This design was run with a modified .lib file in place of the original IHP SG13G2 PDK's. Gate delays, capacitances and power were changed (see the excerpt below), so these are not the results of the original IHP SG13G2. The PDK's .lef, .gds and wire RC files are unchanged.

$ cat config.mk
export PLATFORM = ihp-sg13g2
export DESIGN_NAME = usb_pkt_engine
export DESIGN_NICKNAME = d
export VERILOG_FILES = /design/src/rtl/usb_pkt_pkg.sv /design/src/rtl/usb_pkt_engine_xform.sv /design/src/rtl/usb_pkt_engine.sv
export SDC_FILE = /design/constraint.sdc
export NUM_CORES = 1
export LEC_CHECK = 0
export BUFFER_PORTS_ARGS = -buffer_cell sg13g2_buf_2
export CORE_MARGIN = 25
export CORE_UTILIZATION = 51
export CTS_CLUSTER_SIZE = 5
export DETAILED_ROUTE_END_ITERATION = 6
export LIB_FILES = /design/modified/sg13g2_stdcell_typ_1p20V_25C.lib
export PLACE_DENSITY_LB_ADDON = 0.12
export SLEW_MARGIN = 10
export SYNTH_ARGS = -nofsm -noshare
export SYNTH_HDL_FRONTEND = slang
export SYNTH_HIERARCHICAL = 1
export SYNTH_SLANG_ARGS = --single-unit
$ cat constraint.sdc
create_clock -name clk -period 2 [get_ports clk]
set_input_delay 0.4 -clock clk [delete_from_list [all_inputs] [get_ports clk]]
set_output_delay 0.4 -clock clk [all_outputs]
set_load 0.02 [all_outputs]
$ cat src/rtl/usb_pkt_pkg.sv
// Shared definitions for the USB packet engine: opcodes, default magic
// values, FSM state encoding, header field positions and small helpers.
package usb_pkt_pkg;

    localparam logic [7:0] OP_ECHO = 8'h01;
    localparam logic [7:0] OP_INCR = 8'h02;
    localparam logic [7:0] OP_INV  = 8'h03;

    localparam logic [7:0] DEF_MAGIC_IN  = 8'hA5;
    localparam logic [7:0] DEF_MAGIC_OUT = 8'h5A;

    // Header field slice positions
    localparam int MAGIC_HI = 31;
    localparam int MAGIC_LO = 24;
    localparam int OPC_HI   = 23;
    localparam int OPC_LO   = 16;
    localparam int LEN_HI   = 15;
    localparam int LEN_LO   = 0;

    typedef enum logic [2:0] {
        ST_IDLE,
        ST_HDR,
        ST_PAYLOAD,
        ST_TRAILER,
        ST_DISCARD
    } state_t;

    // True for opcodes the transform block understands
    function automatic logic op_known(input logic [7:0] op);
        return (op == OP_ECHO) || (op == OP_INCR) || (op == OP_INV);
    endfunction

    // Increment that sticks at all-ones
    function automatic logic [15:0] sat_inc16(input logic [15:0] v);
        return (v == 16'hFFFF) ? v : v + 16'd1;
    endfunction

endpackage

$ cat src/rtl/usb_pkt_engine_xform.sv
// Combinational per-word payload transform selected by opcode.
module pkt_xform
    import usb_pkt_pkg::*;
(
    input  logic [7:0]  opcode,
    input  logic [31:0] word,
    output logic [31:0] result
);

    logic [31:0] incr_word;

    // Each byte increments independently; no carry crosses byte lanes
    generate
        for (genvar gi = 0; gi < 4; gi++) begin : g_byte
            assign incr_word[gi*8 +: 8] = word[gi*8 +: 8] + 8'd1;
        end
    endgenerate

    // Select the transform for the latched opcode
    always_comb begin
        result = word;
        case (opcode)
            OP_INCR: result = incr_word;
            OP_INV:  result = ~word;
            default: result = word;
        endcase
    end

endmodule

$ cat src/rtl/usb_pkt_engine.sv
// Command packet parser/responder between the FT601 receive and transmit
// paths. Emits header, transformed payload and XOR trailer per request.
module usb_pkt_engine
    import usb_pkt_pkg::*;
#(
    parameter logic [7:0] MAGIC_IN  = DEF_MAGIC_IN,
    parameter logic [7:0] MAGIC_OUT = DEF_MAGIC_OUT
)(
    input  logic        clk,
    input  logic        reset,
    input  logic [31:0] in_data,
    input  logic        in_valid,
    output logic        in_ready,
    output logic [31:0] out_data,
    output logic        out_valid,
    input  logic        out_ready,
    output logic [15:0] pkt_cnt,
    output logic [15:0] err_cnt,
    output logic        busy
);

    state_t      state_reg;
    logic [7:0]  opcode_reg;
    logic [15:0] remain_reg;
    logic [31:0] csum_reg;
    logic [31:0] out_data_reg;
    logic        out_valid_reg;
    logic [15:0] pkt_cnt_reg;
    logic [15:0] err_cnt_reg;

    logic        out_free;
    logic        ready_by_state;
    logic [31:0] xf_word;

    wire [7:0]  hdr_magic = in_data[MAGIC_HI:MAGIC_LO];
    wire [7:0]  hdr_op    = in_data[OPC_HI:OPC_LO];
    wire [15:0] hdr_len   = in_data[LEN_HI:LEN_LO];

    pkt_xform u_xform (
        .opcode (opcode_reg),
        .word   (in_data),
        .result (xf_word)
    );

    // Output register can take a new word when empty or being drained now
    assign out_free = ~out_valid_reg | out_ready;

    // Input acceptance per state; held low while in reset
    always_comb begin
        ready_by_state = 1'b0;
        case (state_reg)
            ST_IDLE:    ready_by_state = 1'b1;
            ST_DISCARD: ready_by_state = 1'b1;
            ST_PAYLOAD: ready_by_state = out_free;
            default:    ready_by_state = 1'b0;
        endcase
    end

    assign in_ready  = reset & ready_by_state;
    assign out_data  = out_data_reg;
    assign out_valid = out_valid_reg;
    assign pkt_cnt   = pkt_cnt_reg;
    assign err_cnt   = err_cnt_reg;
    assign busy      = (state_reg != ST_IDLE);

    // Main FSM with remaining-word counter, checksum and output register
    always_ff @(negedge clk or negedge reset) begin
        if (!reset) begin
            state_reg     <= ST_IDLE;
            opcode_reg    <= 8'h00;
            remain_reg    <= 16'h0000;
            csum_reg      <= 32'h0;
            out_data_reg  <= 32'h0;
            out_valid_reg <= 1'b0;
            pkt_cnt_reg   <= 16'h0000;
            err_cnt_reg   <= 16'h0000;
        end else begin
            // Drop valid after a handshake unless something is reloaded below
            if (out_valid_reg && out_ready)
                out_valid_reg <= 1'b0;

            case (state_reg)
                ST_IDLE: begin
                    if (in_valid) begin
                        if (hdr_magic != MAGIC_IN) begin
                            err_cnt_reg <= sat_inc16(err_cnt_reg);
                        end else if (!op_known(hdr_op)) begin
                            err_cnt_reg <= sat_inc16(err_cnt_reg);
                            remain_reg  <= hdr_len;
                            if (hdr_len != 16'h0000)
                                state_reg <= ST_DISCARD;
                        end else begin
                            opcode_reg <= hdr_op;
                            remain_reg <= hdr_len;
                            state_reg  <= ST_HDR;
                        end
                    end
                end
                ST_HDR: begin
                    if (out_free) begin
                        out_data_reg  <= {MAGIC_OUT, opcode_reg, remain_reg};
                        out_valid_reg <= 1'b1;
                        csum_reg      <= 32'h0;
                        state_reg     <= (remain_reg != 16'h0000) ? ST_PAYLOAD : ST_TRAILER;
                    end
                end
                ST_PAYLOAD: begin
                    if (in_valid && out_free) begin
                        out_data_reg  <= xf_word;
                        out_valid_reg <= 1'b1;
                        csum_reg      <= csum_reg ^ xf_word;
                        remain_reg    <= remain_reg - 16'd1;
                        if (remain_reg == 16'd1)
                            state_reg <= ST_TRAILER;
                    end
                end
                ST_TRAILER: begin
                    if (out_free) begin
                        out_data_reg  <= csum_reg;
                        out_valid_reg <= 1'b1;
                        pkt_cnt_reg   <= sat_inc16(pkt_cnt_reg);
                        state_reg     <= ST_IDLE;
                    end
                end
                ST_DISCARD: begin
                    if (in_valid) begin
                        remain_reg <= remain_reg - 16'd1;
                        if (remain_reg == 16'd1)
                            state_reg <= ST_IDLE;
                    end
                end
                default: state_reg <= ST_IDLE;
            endcase
        end
    end

endmodule

$ cat ihp-sg13g2_excerpts/config.mk
# Some lines of ihp-sg13g2/config.mk
# A value set with ?= is a default, which the design's own settings replace.
export DONT_USE_CELLS += \
sg13g2_lgcp_1 \
sg13g2_sighold \
sg13g2_slgcp_1 \
sg13g2_dfrbp_2
export MIN_ROUTING_LAYER    ?= Metal2
export MAX_ROUTING_LAYER    ?= Metal5
$ cat ihp-sg13g2_excerpts/tech.lef
# Some lines of ihp-sg13g2/lef/sg13g2_tech.lef
LAYER Metal1
  TYPE ROUTING ;
  DIRECTION HORIZONTAL ;
  PITCH 0.42 ;
  WIDTH 0.16 ;
END Metal1
LAYER Metal2
  TYPE ROUTING ;
  DIRECTION VERTICAL ;
  PITCH 0.48 ;
  WIDTH 0.20 ;
END Metal2
LAYER Metal3
  TYPE ROUTING ;
  DIRECTION HORIZONTAL ;
  PITCH 0.42 ;
  WIDTH 0.20 ;
END Metal3
LAYER Metal4
  TYPE ROUTING ;
  DIRECTION VERTICAL ;
  PITCH 0.48 ;
  WIDTH 0.20 ;
END Metal4
LAYER Metal5
  TYPE ROUTING ;
  DIRECTION HORIZONTAL ;
  PITCH 0.42 ;
  WIDTH 0.20 ;
END Metal5
# Some lines of ihp-sg13g2/lef/sg13g2_stdcell.lef
SITE CoreSite
  CLASS CORE ;
  SIZE 0.48 BY 3.78 ;
END CoreSite
$ cat ihp-sg13g2_excerpts/setRC.tcl
# Some lines of ihp-sg13g2/setRC.tcl
# kohm/um and pF/um, for estimates until the routed wires are extracted.
set_layer_rc -layer Metal2 -resistance 2.53519E-03 -capacitance 1.69121E-04
set_layer_rc -layer Metal3 -resistance 1.54329E-03 -capacitance 1.82832E-04
set_layer_rc -layer Metal4 -resistance 6.31424E-04 -capacitance 1.66454E-04
set_layer_rc -layer Metal5 -resistance 6.84051E-04 -capacitance 8.57431E-05
set_wire_rc -signal -resistance 2.07259E-03 -capacitance 1.73072E-04
set_wire_rc -clock -resistance 2.48603E-03 -capacitance 1.44812E-04
$ cat ihp-sg13g2_excerpts/modified/cells.lib
/* Modified .lib (not the original IHP SG13G2 values) */
/* An excerpt, not the whole library; the values are the modified ones that the flow read. It holds,
   for a selection of cell families, the type with the most instances after synthesis of the first
   run. The tables are samples, cut to their first index points. Other cells, attributes and tables
   are omitted. */
/* /design/modified/sg13g2_stdcell_typ_1p20V_25C.lib (modified) */
library (sg13g2_stdcell_typ_1p20V_25C) {
  delay_model : table_lookup;
  capacitive_load_unit (1,pf);
  leakage_power_unit : "1pW";
  time_unit : "1ns";
  voltage_unit : "1V";
  input_threshold_pct_fall : 50;
  input_threshold_pct_rise : 50;
  nom_voltage : 1.2;
  output_threshold_pct_fall : 50;
  output_threshold_pct_rise : 50;
  slew_lower_threshold_pct_fall : 20;
  slew_lower_threshold_pct_rise : 20;
  slew_upper_threshold_pct_fall : 80;
  slew_upper_threshold_pct_rise : 80;
  power_lut_template (POWER_7x7ds1) {
    variable_1 : input_transition_time;
    variable_2 : total_output_net_capacitance;
  }
  lu_table_template (TIMING_DELAY_7x7ds1) {
    variable_1 : input_net_transition;
    variable_2 : total_output_net_capacitance;
  }
  power_lut_template (passive_POWER_7x1ds1) {
    variable_1 : input_transition_time;
  }
  cell (sg13g2_a21oi_1) {
    area : 9.072;
    cell_leakage_power : 139.662;
    pin (Y) {
      direction : "output";
      function : "!((A1*A2)+B1)";
      timing () {
        related_pin : "A1";
        timing_sense : negative_unate;
        timing_type : combinational;
        cell_rise (TIMING_DELAY_7x7ds1) {
          index_1 ("0.0186, 0.0966");
          index_2 ("0.001, 0.0234");
          values ( \
            "0.055354, 0.21087", \
            "0.0857244, 0.249171" \
          );
        }
      }
    }
    pin (A1) {
      direction : "input";
      capacitance : 0.00325503;
      rise_capacitance : 0.00322479;
      fall_capacitance : 0.00328527;
    }
    pin (A2) {
      direction : "input";
      capacitance : 0.00329345;
      rise_capacitance : 0.00334349;
      fall_capacitance : 0.00324341;
    }
    pin (B1) {
      direction : "input";
      capacitance : 0.00310855;
      rise_capacitance : 0.0031847;
      fall_capacitance : 0.00303241;
    }
  }
  cell (sg13g2_and4_1) {
    area : 14.5152;
    cell_leakage_power : 270.398;
    pin (X) {
      direction : "output";
      function : "(A*B*C*D)";
      timing () {
        related_pin : "A";
        timing_sense : positive_unate;
        timing_type : combinational;
        cell_rise (TIMING_DELAY_7x7ds1) {
          index_1 ("0.0186, 0.0966, 0.174");
          index_2 ("0.001, 0.0234");
          values ( \
            "0.129713, 0.224181", \
            "0.164, 0.259251", \
            "0.192004, 0.2883" \
          );
        }
      }
    }
    pin (A) {
      direction : "input";
      capacitance : 0.0030807;
      rise_capacitance : 0.00306332;
      fall_capacitance : 0.00309808;
    }
    pin (B) {
      direction : "input";
      capacitance : 0.00324453;
      rise_capacitance : 0.00328934;
      fall_capacitance : 0.0031997;
    }
    pin (C) {
      direction : "input";
      capacitance : 0.00323855;
      rise_capacitance : 0.00329546;
      fall_capacitance : 0.00318163;
    }
    pin (D) {
      direction : "input";
      capacitance : 0.00324889;
      rise_capacitance : 0.00331808;
      fall_capacitance : 0.0031797;
    }
  }
  cell (sg13g2_buf_1) {
    area : 7.2576;
    cell_leakage_power : 191.952;
    pin (X) {
      direction : "output";
      function : "A";
      timing () {
        related_pin : "A";
        timing_sense : positive_unate;
        timing_type : combinational;
        cell_rise (TIMING_DELAY_7x7ds1) {
          index_1 ("0.0186, 0.0966");
          index_2 ("0.001, 0.0234, 0.039");
          values ( \
            "0.0651082, 0.151063, 0.208147", \
            "0.108696, 0.195489, 0.252666" \
          );
        }
      }
    }
    pin (A) {
      direction : "input";
      capacitance : 0.00255763;
      rise_capacitance : 0.00259078;
      fall_capacitance : 0.00252448;
    }
  }
  cell (sg13g2_dfrbpq_1) {
    area : 48.9888;
    cell_leakage_power : 1005.72;
    pin (Q) {
      direction : "output";
      function : "IQ";
      timing () {
        related_pin : "CLK";
        timing_sense : non_unate;
        timing_type : rising_edge;
        cell_rise (TIMING_DELAY_7x7ds1) {
          index_1 ("0.0186, 0.0966, 0.174");
          index_2 ("0.001, 0.0234, 0.039");
          values ( \
            "0.153186, 0.217125, 0.259575", \
            "0.190005, 0.254508, 0.297071", \
            "0.215161, 0.279545, 0.322098" \
          );
        }
      }
    }
    pin (CLK) {
      direction : "input";
      capacitance : 0.00307434;
      rise_capacitance : 0.00329598;
      fall_capacitance : 0.00281577;
      internal_power () {
        rise_power (passive_POWER_7x1ds1) {
          index_1 ("0.0186, 0.0966");
          values ( \
            "0.00927931, 0.00895482" \
          );
        }
      }
    }
    pin (D) {
      direction : "input";
      capacitance : 0.00157578;
      rise_capacitance : 0.00156458;
      fall_capacitance : 0.00158699;
    }
    pin (RESET_B) {
      direction : "input";
      capacitance : 0.00564619;
      rise_capacitance : 0.00565721;
      fall_capacitance : 0.005637;
    }
    ff (IQ,IQN) {
      clear : "RESET_B'";
      clocked_on : "CLK";
      next_state : "D";
    }
  }
  cell (sg13g2_inv_1) {
    area : 5.4432;
    cell_leakage_power : 74.3438;
    pin (Y) {
      direction : "output";
      function : "!(A)";
      timing () {
        related_pin : "A";
        timing_sense : negative_unate;
        timing_type : combinational;
        cell_rise (TIMING_DELAY_7x7ds1) {
          index_1 ("0.0186, 0.0966, 0.174");
          index_2 ("0.001, 0.0234, 0.039");
          values ( \
            "0.0370165, 0.152814, 0.230647", \
            "0.0717001, 0.229282, 0.310216", \
            "0.0890267, 0.289854, 0.380227" \
          );
        }
      }
    }
    pin (A) {
      direction : "input";
      capacitance : 0.00361299;
      rise_capacitance : 0.00367819;
      fall_capacitance : 0.00354779;
    }
  }
  cell (sg13g2_mux2_1) {
    area : 18.144;
    cell_leakage_power : 482.824;
    pin (X) {
      direction : "output";
      function : "(!S*A0)+(S*A1)";
      timing () {
        related_pin : "A0";
        timing_sense : positive_unate;
        timing_type : combinational;
        cell_rise (TIMING_DELAY_7x7ds1) {
          index_1 ("0.0186, 0.0966, 0.174");
          index_2 ("0.001, 0.0234");
          values ( \
            "0.130641, 0.247419", \
            "0.189366, 0.306694", \
            "0.229328, 0.348133" \
          );
        }
      }
    }
    pin (A0) {
      direction : "input";
      capacitance : 0.00291958;
      rise_capacitance : 0.00296416;
      fall_capacitance : 0.00287498;
    }
    pin (A1) {
      direction : "input";
      capacitance : 0.00302884;
      rise_capacitance : 0.00307325;
      fall_capacitance : 0.00298444;
    }
    pin (S) {
      direction : "input";
      capacitance : 0.00530283;
      rise_capacitance : 0.00535142;
      fall_capacitance : 0.00525423;
    }
  }
  cell (sg13g2_nand2_1) {
    area : 7.2576;
    cell_leakage_power : 111.306;
    pin (Y) {
      direction : "output";
      function : "!(A*B)";
      timing () {
        related_pin : "A";
        timing_sense : negative_unate;
        timing_type : combinational;
        cell_rise (TIMING_DELAY_7x7ds1) {
          index_1 ("0.0186, 0.0966");
          index_2 ("0.001, 0.0234");
          values ( \
            "0.0249898, 0.0955463", \
            "0.0480762, 0.142464" \
          );
        }
      }
      internal_power () {
        related_pin : "B";
        rise_power (POWER_7x7ds1) {
          index_1 ("0.0186, 0.0966");
          index_2 ("0.001, 0.0234");
          values ( \
            "0.00230178, 0.00247588", \
            "0.00212177, 0.00231524" \
          );
        }
      }
    }
    pin (A) {
      direction : "input";
      capacitance : 0.00372285;
      rise_capacitance : 0.00377666;
      fall_capacitance : 0.00366904;
    }
    pin (B) {
      direction : "input";
      capacitance : 0.00384177;
      rise_capacitance : 0.00399388;
      fall_capacitance : 0.00368966;
    }
  }
  cell (sg13g2_nor2_1) {
    area : 7.2576;
    cell_leakage_power : 106.142;
    pin (Y) {
      direction : "output";
      function : "!(A+B)";
      timing () {
        related_pin : "A";
        timing_sense : negative_unate;
        timing_type : combinational;
        cell_rise (TIMING_DELAY_7x7ds1) {
          index_1 ("0.0186, 0.0966");
          index_2 ("0.001, 0.0234, 0.039");
          values ( \
            "0.0536933, 0.221334, 0.336251", \
            "0.0839816, 0.261171, 0.376475" \
          );
        }
      }
    }
    pin (A) {
      direction : "input";
      capacitance : 0.00437858;
      rise_capacitance : 0.00433754;
      fall_capacitance : 0.00441962;
    }
    pin (B) {
      direction : "input";
      capacitance : 0.00420345;
      rise_capacitance : 0.00430959;
      fall_capacitance : 0.00409729;
    }
  }
  cell (sg13g2_o21ai_1) {
    area : 9.072;
    cell_leakage_power : 255.813;
    pin (Y) {
      direction : "output";
      function : "!((A1+A2)*B1)";
      timing () {
        related_pin : "A1";
        timing_sense : negative_unate;
        timing_type : combinational;
        cell_rise (TIMING_DELAY_7x7ds1) {
          index_1 ("0.0186, 0.0966");
          index_2 ("0.001, 0.0234, 0.039");
          values ( \
            "0.118978, 0.398056, 0.589152", \
            "0.16972, 0.455737, 0.647336" \
          );
        }
      }
      internal_power () {
        related_pin : "B1";
        rise_power (POWER_7x7ds1) {
          index_1 ("0.0186, 0.0966");
          index_2 ("0.001, 0.0234");
          values ( \
            "0.00182971, 0.00238457", \
            "0.00166401, 0.00212956" \
          );
        }
      }
    }
    pin (A1) {
      direction : "input";
      capacitance : 0.00438302;
      rise_capacitance : 0.00450343;
      fall_capacitance : 0.0042626;
    }
    pin (A2) {
      direction : "input";
      capacitance : 0.00434278;
      rise_capacitance : 0.0045858;
      fall_capacitance : 0.00409976;
    }
    pin (B1) {
      direction : "input";
      capacitance : 0.00417252;
      rise_capacitance : 0.00428951;
      fall_capacitance : 0.00405553;
    }
  }
  cell (sg13g2_or4_1) {
    area : 14.5152;
    cell_leakage_power : 213.467;
    pin (X) {
      direction : "output";
      function : "(A+B+C+D)";
      timing () {
        related_pin : "A";
        timing_sense : positive_unate;
        timing_type : combinational;
        cell_rise (TIMING_DELAY_7x7ds1) {
          index_1 ("0.0186, 0.0966");
          index_2 ("0.001, 0.0234");
          values ( \
            "0.087815, 0.178348", \
            "0.143819, 0.234153" \
          );
        }
      }
    }
    pin (A) {
      direction : "input";
      capacitance : 0.00297603;
      rise_capacitance : 0.00299117;
      fall_capacitance : 0.00296088;
    }
    pin (B) {
      direction : "input";
      capacitance : 0.00287172;
      rise_capacitance : 0.00291209;
      fall_capacitance : 0.00283137;
    }
    pin (C) {
      direction : "input";
      capacitance : 0.00283405;
      rise_capacitance : 0.00289268;
      fall_capacitance : 0.00277543;
    }
    pin (D) {
      direction : "input";
      capacitance : 0.00273963;
      rise_capacitance : 0.00285956;
      fall_capacitance : 0.00261971;
    }
  }
  cell (sg13g2_xnor2_1) {
    area : 14.5152;
    cell_leakage_power : 424.592;
    pin (Y) {
      direction : "output";
      function : "!(A^B)";
      timing () {
        related_pin : "A";
        timing_sense : non_unate;
        timing_type : combinational;
        cell_rise (TIMING_DELAY_7x7ds1) {
          index_1 ("0.0186, 0.0966, 0.174");
          index_2 ("0.001, 0.0234");
          values ( \
            "0.0745227, 0.255389", \
            "0.112255, 0.299459", \
            "0.135695, 0.337523" \
          );
        }
      }
    }
    pin (A) {
      direction : "input";
      capacitance : 0.0059591;
      rise_capacitance : 0.00599428;
      fall_capacitance : 0.00592392;
    }
    pin (B) {
      direction : "input";
      capacitance : 0.00539361;
      rise_capacitance : 0.00541619;
      fall_capacitance : 0.00537103;
    }
  }
}
# results with the modified .lib
Word-level counts from Yosys, hierarchy flattened --
Cells that the tools add are included. Widths: inputs -> output; s select.
Operators by class: equality and inequality tests 23, bitwise logic cells 7, reduce and logical (&&, ||, !) cells 20, add/sub/neg operators 7, multiplexer cells 33
Operators by type and width (number):
- $mux 32 | 5
- $pmux 32 s2 | 2
- $mux 16 | 7
- $pmux 32 s3 | 1
- $pmux 16 s3 | 1
- $add 16x1->16 const B | 2
- $add 8x1->8 const B | 4
- $eq 16x16->1 const B | 2
- $eq 8x2->1 const B | 4
- $not 32->32 | 1
- $reduce_bool 16->1 | 2
- $xor 32x32->32 | 1
- $mux 3 | 10
- $ne 2x2->1 const B | 9
- $eq 16x1->1 const B | 1
- $sub 16x1->16 const B | 1
- $pmux 3 s5 | 1
- $reduce_and 3->1 | 3
- $reduce_and 9->1 | 1
- $reduce_bool 3->1 | 3
- $eq 8x1->1 const B | 1
- $ne 8x8->1 const B | 1
- $reduce_and 4->1 | 2
- $eq 3x2->1 const B | 2
- other kinds (14) | 23
Storage, ports and cells: logic and storage cells 98, input bits 36, bits in registers 124, output and inout port bits 67

Longest topological paths before layout --
Gate-level depths: netlist of the first run.
word-level depth 7, depth in mapped cells 9

Cells and area by module --
Netlist of the first run, hierarchy kept.
Modules (own cells, without submodules):
- usb_pkt_engine | cells each 715, seq. area each 6074.6 um2, area each 11664.4 um2, instances 1
- pkt_xform | cells each 93, seq. area each 0.0 um2, area each 1192.1 um2, instances 1

Cells and area after synthesis of the first run, for the excerpt's cell types --
Instances and area:
- dfrbpq_1 | number 124, total area 6074.6 um2
- nand2_1 | number 106, total area 769.3 um2
- o21ai_1 | number 93, total area 843.7 um2
- nor2_1 | number 63, total area 457.2 um2
- xnor2_1 | number 43, total area 624.2 um2
- a21oi_1 | number 38, total area 344.7 um2
- buf_1 | number 36, total area 261.3 um2
- inv_1 | number 23, total area 125.2 um2
- mux2_1 | number 14, total area 254.0 um2
- and4_1 | number 11, total area 159.7 um2
- or4_1 | number 2, total area 29.0 um2
- other types (23) | number 255, total area 2913.5 um2
- total | number 808, total area 12856.5 um2

# results with the modified .lib
==> impl_metrics.json, run 1 <==
{
  "outcome": "finished, violations left",
  "violations": "fanout limit, setup timing",
  "crit-reg2reg-launch": "opcode_reg[6]",
  "gr-total-overflow": 0,
  "arrival_ns": 2.31,
  "clock_skew_ns": 0.0715,
  "synth_area_leaders": "dfrbpq_1 47%, o21ai_1 6.6%, nand2_1 6.0%",
  "hold_ws_ns": 0.357,
  "postRouteWirelength_mm": 38.4,
  "dr.pass1.iters": 5,
  "worstSetupStartpoint": "out_valid",
  "regArea_mm2": 0.00620,
  "ant_nets": 0,
  "drv_cap": 0,
  "critical_path_class": "flop to output pin",
  "vias": 8334,
  "synth_area_mm2": 0.0129,
  "yosysSeqAreaShare_pct": 47.2,
  "drc_errors": 0,
  "final_layout_size_suffix_gt1_share_pct": 31.3,
  "critPathMaxFanout": 2,
  "slew-limit-headroom_pct": 81.1,
  "totalPowerFinal_w": 0.0121,
  "synth-seq-cells": 124,
  "finalNonFillerCells": 1378,
  "hold_viol_final": 0,
  "synth.most_common_cell": "dfrbpq_1",
  "r2r_cells": 11,
  "core-area_mm2": 0.0245,
  "grt_pass1_vias": 8061,
  "grt.total_usage_pct": 11.2,
  "drt_iter0_markers": 613,
  "placed_cell_area_mm2": 0.0156,
  "dieWidth_um": 209,
  "grt_max_degree": 17,
  "syn_inst": 808,
  "rsz0062_at_grt": "yes",
  "hold_start": "opcode_reg[4]",
  "worst_setup_path_start_kind": "flop",
  "root_buffer": "buf_8",
  "dieArea_mm2": 0.0436,
  "dp_hpwl_mm": 23.0,
  "num-fill-cells": 726,
  "drv_fanout": 1,
  "n_antenna_cell": 0,
  "slowest_stage": "dfrbpq_2",
  "timing.final.ws_setup_ns": -0.711,
  "htree_num_levels": 5,
  "yosys.area.top_type_share_pct": 47.2,
  "wl_metal4_mm": 2.70,
  "clkLatencyLatePin_ns": 0.63,
  "cts_buffers": 49,
  "routabilityCongestion": 0.501,
  "clk_path_buf_depth": 3,
  "endpoint_kind": "output pin",
  "powerDensity_mw_per_mm2": 568,
  "place_ws_ns": -1.19,
  "post_drt_wl_per_cell_um": 27.9,
  "grt_pass1_wl_mm": 55.9,
  "leakage_nw": 762,
  "yosys-top-cells-count": "124 x dfrbpq_1, 106 x nand2_1, 93 x o21ai_1, 63 x nor2_1, 47 x nand2b_1",
  "stdcell_area_mm2": 0.0214,
  "finalSetupViolCount": 188,
  "path_cells": "nand2b_1, nand2b_1, buf_1, a21oi_2, buf_8",
  "synthesis.nets": 844,
  "clkTransAtPathRegs_ns": 0.05,
  "yosysUniqueCellTypes": 34,
  "antenna_found_initial": 0,
  "max_stage_delay_ns": 0.19,
  "fp.dieH_um": 209,
  "cts_tree": "built",
  "synthFlopType": "dfrbpq_1",
  "nWellTaps": 0,
  "ir_drop_mv": 11.4,
  "numPlacedInstances": 1076,
  "wl_metal2_mm": 21.1,
  "io_buffers": 102,
  "cts.sinks": 124,
  "tightest_slew_ns": 0.474,
  "ys.warnings.count": 4,
  "cp_data_required_time_ns": 1.60,
  "path_common_cell": "nand2b_1",
  "yosysTopAreaCell": "dfrbpq_1",
  "rows": 41,
  "synth_area_per_cell_um2": 15.9,
  "holdPathStages": 1,
  "final_nets": 1412,
  "start_util_pct": 52.5,
  "hp-class": "flop to flop",
  "syn2layout_area_growth_pct": 66.3,
  "drv_slew": 0,
  "cts_hold_buf": 0,
  "multi_input_area_mm2": 0.00650,
  "pin_count": 103,
  "vias_per_cell": 6.05,
  "dr_wl_metal3_mm": 14.6
}
## report_power, final
group	switching, W	internal [W]
combinational	0.00198	0.00183
sequential	0.000555	0.00387
clock	0.00163	0.00228
## layout by cell type, fill, tap and decap left out, drive strengths merged, types with 15 or more instances in the layout
cell type,n
buf,498
xnor2,43
nand2b,47
and4,15
dfrbpq,124
a21oi,38
o21ai,93
xor2,40
nor2b,15
nand2,106
inv,150
nor2,64
nand3,37
nor3,20
## cell families (layout without fill, tap and decap cells)
logic type / after synthesis / in the layout / synth area share, %
compound gates: 157 / 157 / 11.7
xor+xnor: 83 / 83 / 9.37
buf+inv: 78 / 648 / 5.18
flops: 124 / 124 / 47.2
mux: 14 / 14 / 1.98
simple gates: 352 / 352 / 24.5
## final timing paths
kind                            endpoint  slack, ns
setup reg to reg             out_data[3]      -0.23
hold / removal             opcode_reg[4]       0.36
hold reg to reg            opcode_reg[4]       0.36
setup / recovery                in_ready      -0.71
min in group asynchronous   out_data[31]       1.33
max in group asynchronous   csum_reg[28]       0.36
## worst max-delay path: cells and delay by family (launching register included)
family | cells | cell delay [ns]
DFF | 1 | 0.19
and+or+nand+nor | 2 | 0.16
AOI/OAI and AO/OA | 1 | 0.12
buffers and inverters | 2 | 0.27
## cell type report
| type | count | area share [%] |
|---|---|---|
| clock inverter | 128 | 3.26 |
| clock buffer | 49 | 7.04 |
| sequential | 124 | 29.0 |
| multi-input combinational | 606 | 30.4 |
| timing repair buffer | 449 | 29.7 |
| inverter | 22 | 0.577 |
## layer usage
| metal | vias to the layer above | global-route usage [%] | share of wire [%] |
|---|---|---|---|
| Metal5 | - | 0 | 0.073 |
| Metal4 | 2 | 0.492 | 7.0 |
| Metal1 | 3990 | - | - |
| Metal2 | 3895 | 30.4 | 55 |
| Metal3 | 447 | 15.6 | 38 |
## what timing repair did
| item | in CTS | in global routing |
|---|---|---|
| pin swaps | 78 | 76 |
| gates resized for setup | 256 | 55 |
| gates cloned | 0 | 0 |
| setup buffers | 102 | 37 |
| endpoints found under the setup margin | 185 | 189 |
## through the flow
step | utilization (%) | setup TNS [ns]
4_1_cts | 85.3 | -54.67
3_3_place_gp | 63.7 | -118.31
5_1_grt | 87.3 | -70.45
6_report | 87.3 | -59.54
2_1_floorplan | - | -74.80
3_5_place_dp | 63.7 | -122.43
Note: power is estimated with default switching activity, not from simulation.
==> inputs of run 2 (changes only) <==
--- a/config.mk
+++ b/config.mk
@@ -8,6 +8,7 @@
 export BUFFER_PORTS_ARGS = -buffer_cell sg13g2_buf_2
 export CORE_MARGIN = 25
 export CORE_UTILIZATION = 51
+export CTS_BUF_LIST = sg13g2_buf_16
 export CTS_CLUSTER_SIZE = 5
 export DETAILED_ROUTE_END_ITERATION = 6
 export LIB_FILES = /design/modified/sg13g2_stdcell_typ_1p20V_25C.lib
# results with the modified .lib
==> run 2 against run 1 <==
The flow still finishes with violations (fanout limit, setup timing); clock skew rose by 0.027 ns; hold slack improved by 0.032 ns; register-to-register slack got worse by 0.31 ns; die area did not move; cell count rose by 1.2%; combinational power rose by 17%; total power rose by 18%; cell area rose by 5.6%; sequential share of layout area fell by 1.5 points; clock-buffer cell count did not move; routed wire length rose by 41%; worst setup slack got worse by 0.14 ns; critical endpoint is now remain_reg[1]; largest cell class is now buffers; largest power group is now the clock network.
==> impl_metrics.json, run 2 (synthesis results as in run 1) <==
{
  "outcome": "finished, violations left",
  "violations": "fanout limit, setup timing",
  "grt_pass1_wl_mm": 64.4,
  "finalSetupViolCount": 190,
  "final_nets": 1428,
  "hold_viol_final": 0,
  "dr.pass1.iters": 5,
  "dr_wl_metal3_mm": 18.8,
  "post_drt_wl_per_cell_um": 38.8,
  "place_ws_ns": -1.19,
  "cts_tree": "built",
  "drv_fanout": 1,
  "critPathMaxFanout": 7,
  "ir_drop_mv": 13.9,
  "root_buffer": "buf_16",
  "crit_family": "buffers and inverters",
  "critical_path_class": "input pin to flop",
  "num-fill-cells": 512,
  "clkLatencyLatePin_ns": 0.57,
  "drv_cap": 0,
  "cts_hold_buf": 0,
  "htree_num_levels": 5,
  "ant_nets": 0,
  "pin_count": 103,
  "antenna_found_initial": 0,
  "slowest_stage": "or4_1",
  "worst_setup_path_start_kind": "input pin",
  "clk_path_buf_depth": 3,
  "gr-total-overflow": 0,
  "placed_cell_area_mm2": 0.0156,
  "drc_errors": 0,
  "hp-class": "flop to flop",
  "rsz0062_at_grt": "yes",
  "path_buf_inv": 4,
  "endpoint_kind": "flop",
  "final_layout_size_suffix_gt1_share_pct": 31.6,
  "n_antenna_cell": 0,
  "timing.final.ws_setup_ns": -0.851,
  "path_cells": "buf_16, or4_1, or2_1, a221oi_1, buf_4, buf_8, o21ai_1, a22oi_1, inv_1",
  "final_common_cell": "buf_1",
  "arrival_ns": 2.19,
  "clkTransAtPathRegs_ns": 0.06,
  "grt.total_usage_pct": 13.1,
  "syn2layout_area_growth_pct": 75.5,
  "tightest_slew_ns": 0.483,
  "postRouteWirelength_mm": 54.0,
  "hold_ws_ns": 0.389,
  "regArea_mm2": 0.00620,
  "vias": 9864,
  "fp.dieH_um": 209,
  "multi_input_area_mm2": 0.00650,
  "dp_hpwl_mm": 23.0,
  "max_stage_delay_ns": 0.31,
  "finalNonFillerCells": 1394,
  "stdcell_area_mm2": 0.0226,
  "clock_skew_ns": 0.0980,
  "cts.sinks": 124,
  "rows": 41,
  "leakage_nw": 758,
  "cts_buffers": 49,
  "wl_metal4_mm": 9.52,
  "vias_per_cell": 7.08,
  "grt_max_degree": 17,
  "numPlacedInstances": 1076,
  "io_buffers": 102,
  "drt_iter0_markers": 1229,
  "wl_metal2_mm": 25.6,
  "fin_util_pct": 92.2,
  "core-area_mm2": 0.0245,
  "grt_pass1_vias": 8660,
  "nWellTaps": 0,
  "slew-limit-headroom_pct": 80.7,
  "start_util_pct": 52.5,
  "layout_common_cells": "239 x buf_1, 148 x inv_1, 124 x buf_8",
  "drv_slew": 0,
  "powerDensity_mw_per_mm2": 635,
  "dieWidth_um": 209,
  "dieArea_mm2": 0.0436,
  "cp_data_required_time_ns": 1.34,
  "routabilityCongestion": 0.501
}
-- run 2: per-layer routing --
layer	GRT usage, %	vias up	share of wire, %
Metal1	-	4028	-
Metal2	35.2	4724	47
Metal4	2.56	18	18
Metal5	0.0406	-	0.19
Metal3	17.1	1094	35
-- run 2: path summary, 6_finish.rpt --
kind | slack, ns | start | end | cells past startpoint
worst max-delay path | -0.85 | in_data[25] | remain_reg[1] | 9
worst min-delay path | 0.39 | opcode_reg[4] | opcode_reg[4] | 1
worst max register to register | -0.54 | opcode_reg[6] | out_data[20] | 10
worst min register to register | 0.39 | opcode_reg[4] | opcode_reg[4] | 1
max in group asynchronous | 0.26 | reset | remain_reg[4] | 3
min in group asynchronous | 1.41 | reset | err_cnt[3] | 2
-- run 2: through the flow --
stage	TNS, ns	total power (W)
floorplan	-74.80	0.00642
global placement	-118.31	0.00722
detailed placement	-122.43	0.00734
CTS	-65.27	0.0132
global route	-90.19	0.0148
finish	-83.93	0.0143
-- run 2: layout make-up --
class	instances	area share, %
Clock buffer	49	9.85
Sequential cell	124	27.5
Multi-Input combinational cell	606	28.8
Timing Repair Buffer	465	30.3
Inverter	22	0.563
Clock inverter	128	3.09
-- run 2: where the power goes --
group,internal [W],switching (W)
logic,0.00204,0.00238
registers,0.00386,0.000648
clock network,0.00325,0.00215
total,0.00916,0.00518
-- run 2: repair_timing --
item,in CTS,in global routing
setup buffers,113,53
endpoints found under the setup margin,188,190
resized for setup,275,78
endpoints found under the hold margin,0,0
pin swaps,75,65
-- run 2: worst reg2reg max path, stage delays in order (launching register included) --
cell	delay, ns
dfrbpq_1	0.22
or3_1	0.21
nor4_2	0.17
buf_1	0.18
buf_1	0.29
o21ai_1	0.26
xnor2_1	0.31
nand2b_1	0.16
nand3_1	0.09
o21ai_1	0.16
o21ai_1	0.31
==> inputs of run 3 (changes only) <==
--- a/config.mk
+++ b/config.mk
@@ -6,13 +6,14 @@
 export NUM_CORES = 1
 export LEC_CHECK = 0
 export BUFFER_PORTS_ARGS = -buffer_cell sg13g2_buf_2
+export CAP_MARGIN = 0
 export CORE_MARGIN = 25
 export CORE_UTILIZATION = 51
 export CTS_BUF_LIST = sg13g2_buf_16
 export CTS_CLUSTER_SIZE = 5
 export DETAILED_ROUTE_END_ITERATION = 6
 export LIB_FILES = /design/modified/sg13g2_stdcell_typ_1p20V_25C.lib
-export PLACE_DENSITY_LB_ADDON = 0.12
+export PLACE_DENSITY = 0.83
 export SLEW_MARGIN = 10
 export SYNTH_ARGS = -nofsm -noshare
 export SYNTH_HDL_FRONTEND = slang
==> constraint.sdc (replaced) <==
create_clock -name clk -period 2 [get_ports clk]
set_input_delay 0.5 -clock clk [delete_from_list [all_inputs] [get_ports clk]]
set_output_delay 0.5 -clock clk [all_outputs]
set_load 0.02 [all_outputs]
# results with the modified .lib
==> run 3 against run 2 <==
The flow still finishes with violations (fanout limit, setup timing); sequential cell count stayed put; non-clock buffer count is 19 higher; cell area is 3.9% higher; via count is 13% higher; worst setup slack worse by 0.23 ns; routed wire length is 26% higher; die area stayed put; total power is 5.3% higher; first-iteration DRC count is 68% higher; critical path depth is 1 higher; utilization is 3.6 points higher; highest routed layer unchanged.
==> impl_metrics.json, run 3 (synthesis results as in run 1) <==
{
  "start_util_pct": 52.5,
  "arrival_ns": 2.40,
  "htree_num_levels": 5,
  "num-fill-cells": 299,
  "path_common_cell": "o21ai_1",
  "pin_count": 103,
  "outcome": "finished, violations left",
  "critPathMaxFanout": 3,
  "clock_skew_ns": 0.102,
  "dp_hpwl_mm": 22.5,
  "finalSetupViolCount": 191,
  "final_nets": 1447,
  "gr-total-overflow": 0,
  "syn2layout_area_growth_pct": 82.4,
  "grt_use_metal3_pct": 21.5,
  "p_clk_share_pct": 38.3,
  "numPlacedInstances": 1077,
  "grt.total_usage_pct": 17.0,
  "slew-limit-headroom_pct": 80.2,
  "hold_ws_ns": 0.420,
  "violations": "fanout limit, setup timing",
  "busiest_layer": "Metal2",
  "final_layout_size_suffix_gt1_share_pct": 34.6,
  "rsz0062_at_grt": "yes",
  "drv_slew": 0,
  "tightest_slew_ns": 0.497,
  "drt_iter0_markers": 2067,
  "p_sw_share_pct": 39.3,
  "stdcell_area_mm2": 0.0235,
  "final_common_cell": "buf_1",
  "p_seq_share_pct": 30.5,
  "rows": 41,
  "cts_tree": "built",
  "slowest_stage": "o21ai_1",
  "use_metal4_pct": 5.24,
  "dr.pass1.iters": 5,
  "grt_max_degree": 17,
  "dieWidth_um": 209,
  "nWellTaps": 0,
  "io_buffers": 102,
  "core-area_mm2": 0.0245,
  "powerDensity_mw_per_mm2": 644,
  "hp-class": "flop to flop",
  "leakage_nw": 774,
  "cts_buffers": 49,
  "routabilityCongestion": 0.510,
  "clkTransAtPathRegs_ns": 0.10,
  "tns_ns": -107.86,
  "vias_per_cell": 7.86,
  "postRouteWirelength_mm": 68.1,
  "drc_errors": 0,
  "clk_path_buf_depth": 3,
  "path_cells": "buf_8, buf_8, and4_2, and4_1, o21ai_1, xnor2_1, nand2b_1, nand3_1, o21ai_1, o21ai_1",
  "cp_data_required_time_ns": 1.33,
  "vias": 11112,
  "critical_path_class": "input pin to flop",
  "worst_setup_path_start_kind": "input pin",
  "fin_util_pct": 95.8,
  "grt_pass1_wl_mm": 80.3,
  "post_drt_wl_per_cell_um": 48.2,
  "ir_drop_mv": 29.1,
  "cts.sinks": 124,
  "finalNonFillerCells": 1413,
  "layout_common_cells": "236 x buf_1, 145 x inv_1, 137 x buf_8",
  "p_sw_w": 0.00594,
  "root_buffer": "buf_16",
  "endpoint_kind": "flop",
  "timing.final.ws_setup_ns": -1.08,
  "clkLatencyLatePin_ns": 0.58,
  "antenna_found_initial": 0,
  "n_antenna_cell": 0,
  "cts_hold_buf": 0,
  "max_stage_delay_ns": 0.28,
  "grt_pass1_vias": 9612,
  "placed_cell_area_mm2": 0.0160,
  "fp.dieH_um": 209,
  "grt_use_metal2_pct": 44.6,
  "dieArea_mm2": 0.0436,
  "ant_nets": 0,
  "hold_viol_final": 0,
  "p_comb_share_pct": 31.3,
  "p_int_w": 0.00916,
  "drv_fanout": 1,
  "drv_cap": 0
}
-- run 3: worst max-delay path: cells and delay by family --
kind,cells,cell delay [ns]
buffers and inverters,2,0.16
XOR/XNOR,1,0.26
AND/OR/NAND/NOR,4,0.76
AO/OA/AOI/OAI,3,0.72
-- run 3: worst paths after layout --
check / startpoint / end / slack [ns] / depth (start not counted)
min: opcode_reg[5] / opcode_reg[5] / 0.42 / 1
min in group asynchronous: reset / remain_reg[13] / 1.35 / 2
max reg2reg: state_reg[2] / state_reg[1] / -0.99 / 21
max: in_data[19] / out_data[23] / -1.08 / 10
min reg2reg: opcode_reg[5] / opcode_reg[5] / 0.42 / 1
max in group asynchronous: reset / out_data[22] / 0.11 / 5
-- run 3: stage by stage --
step           setup WS, ns  power [W]
3_5_place_dp          -1.18    0.00734
5_1_grt               -1.17     0.0153
4_1_cts              -0.826     0.0132
2_1_floorplan        -0.991    0.00642
3_3_place_gp          -1.10    0.00723
6_report              -1.08     0.0151
-- run 3: repair_timing --
item / 4_1_cts / 5_1_grt
pin swaps: 85 / 108
resized for setup: 288 / 116
setup buffers: 115 / 73
setup endpoints to repair: 190 / 192
-- run 3: cell type report --
cell class | count | area [um^2] | area share (%)
clock buffer | 49 | 2220 | 9.48
inverter | 22 | 140 | 0.596
clock inverter | 128 | 697 | 2.97
sequential | 124 | 6200 | 26.4
multi-input combinational | 606 | 6590 | 28.1
timing repair buffer | 484 | 7610 | 32.5
-- run 3: power by group through the flow --
stage | clock (W) | sequential (W) | combinational, W
after floorplan | 0.000296 | 0.00437 | 0.00175
after global placement | 0.000296 | 0.00427 | 0.00266
after detailed placement | 0.000296 | 0.00429 | 0.00275
after CTS | 0.00505 | 0.00442 | 0.00371
after global routing | 0.00584 | 0.00462 | 0.00487
final | 0.00578 | 0.00460 | 0.00472
-- run 3: metal layers --
| layer | share of wire [%] | wire length [um] | vias up |
|---|---|---|---|
| Metal1 | - | - | 4049 |
| Metal2 | 40 | 27400 | 5189 |
| Metal3 | 34 | 23200 | 1716 |
| Metal4 | 24 | 16700 | 158 |
| Metal5 | 1.2 | 850 | - |
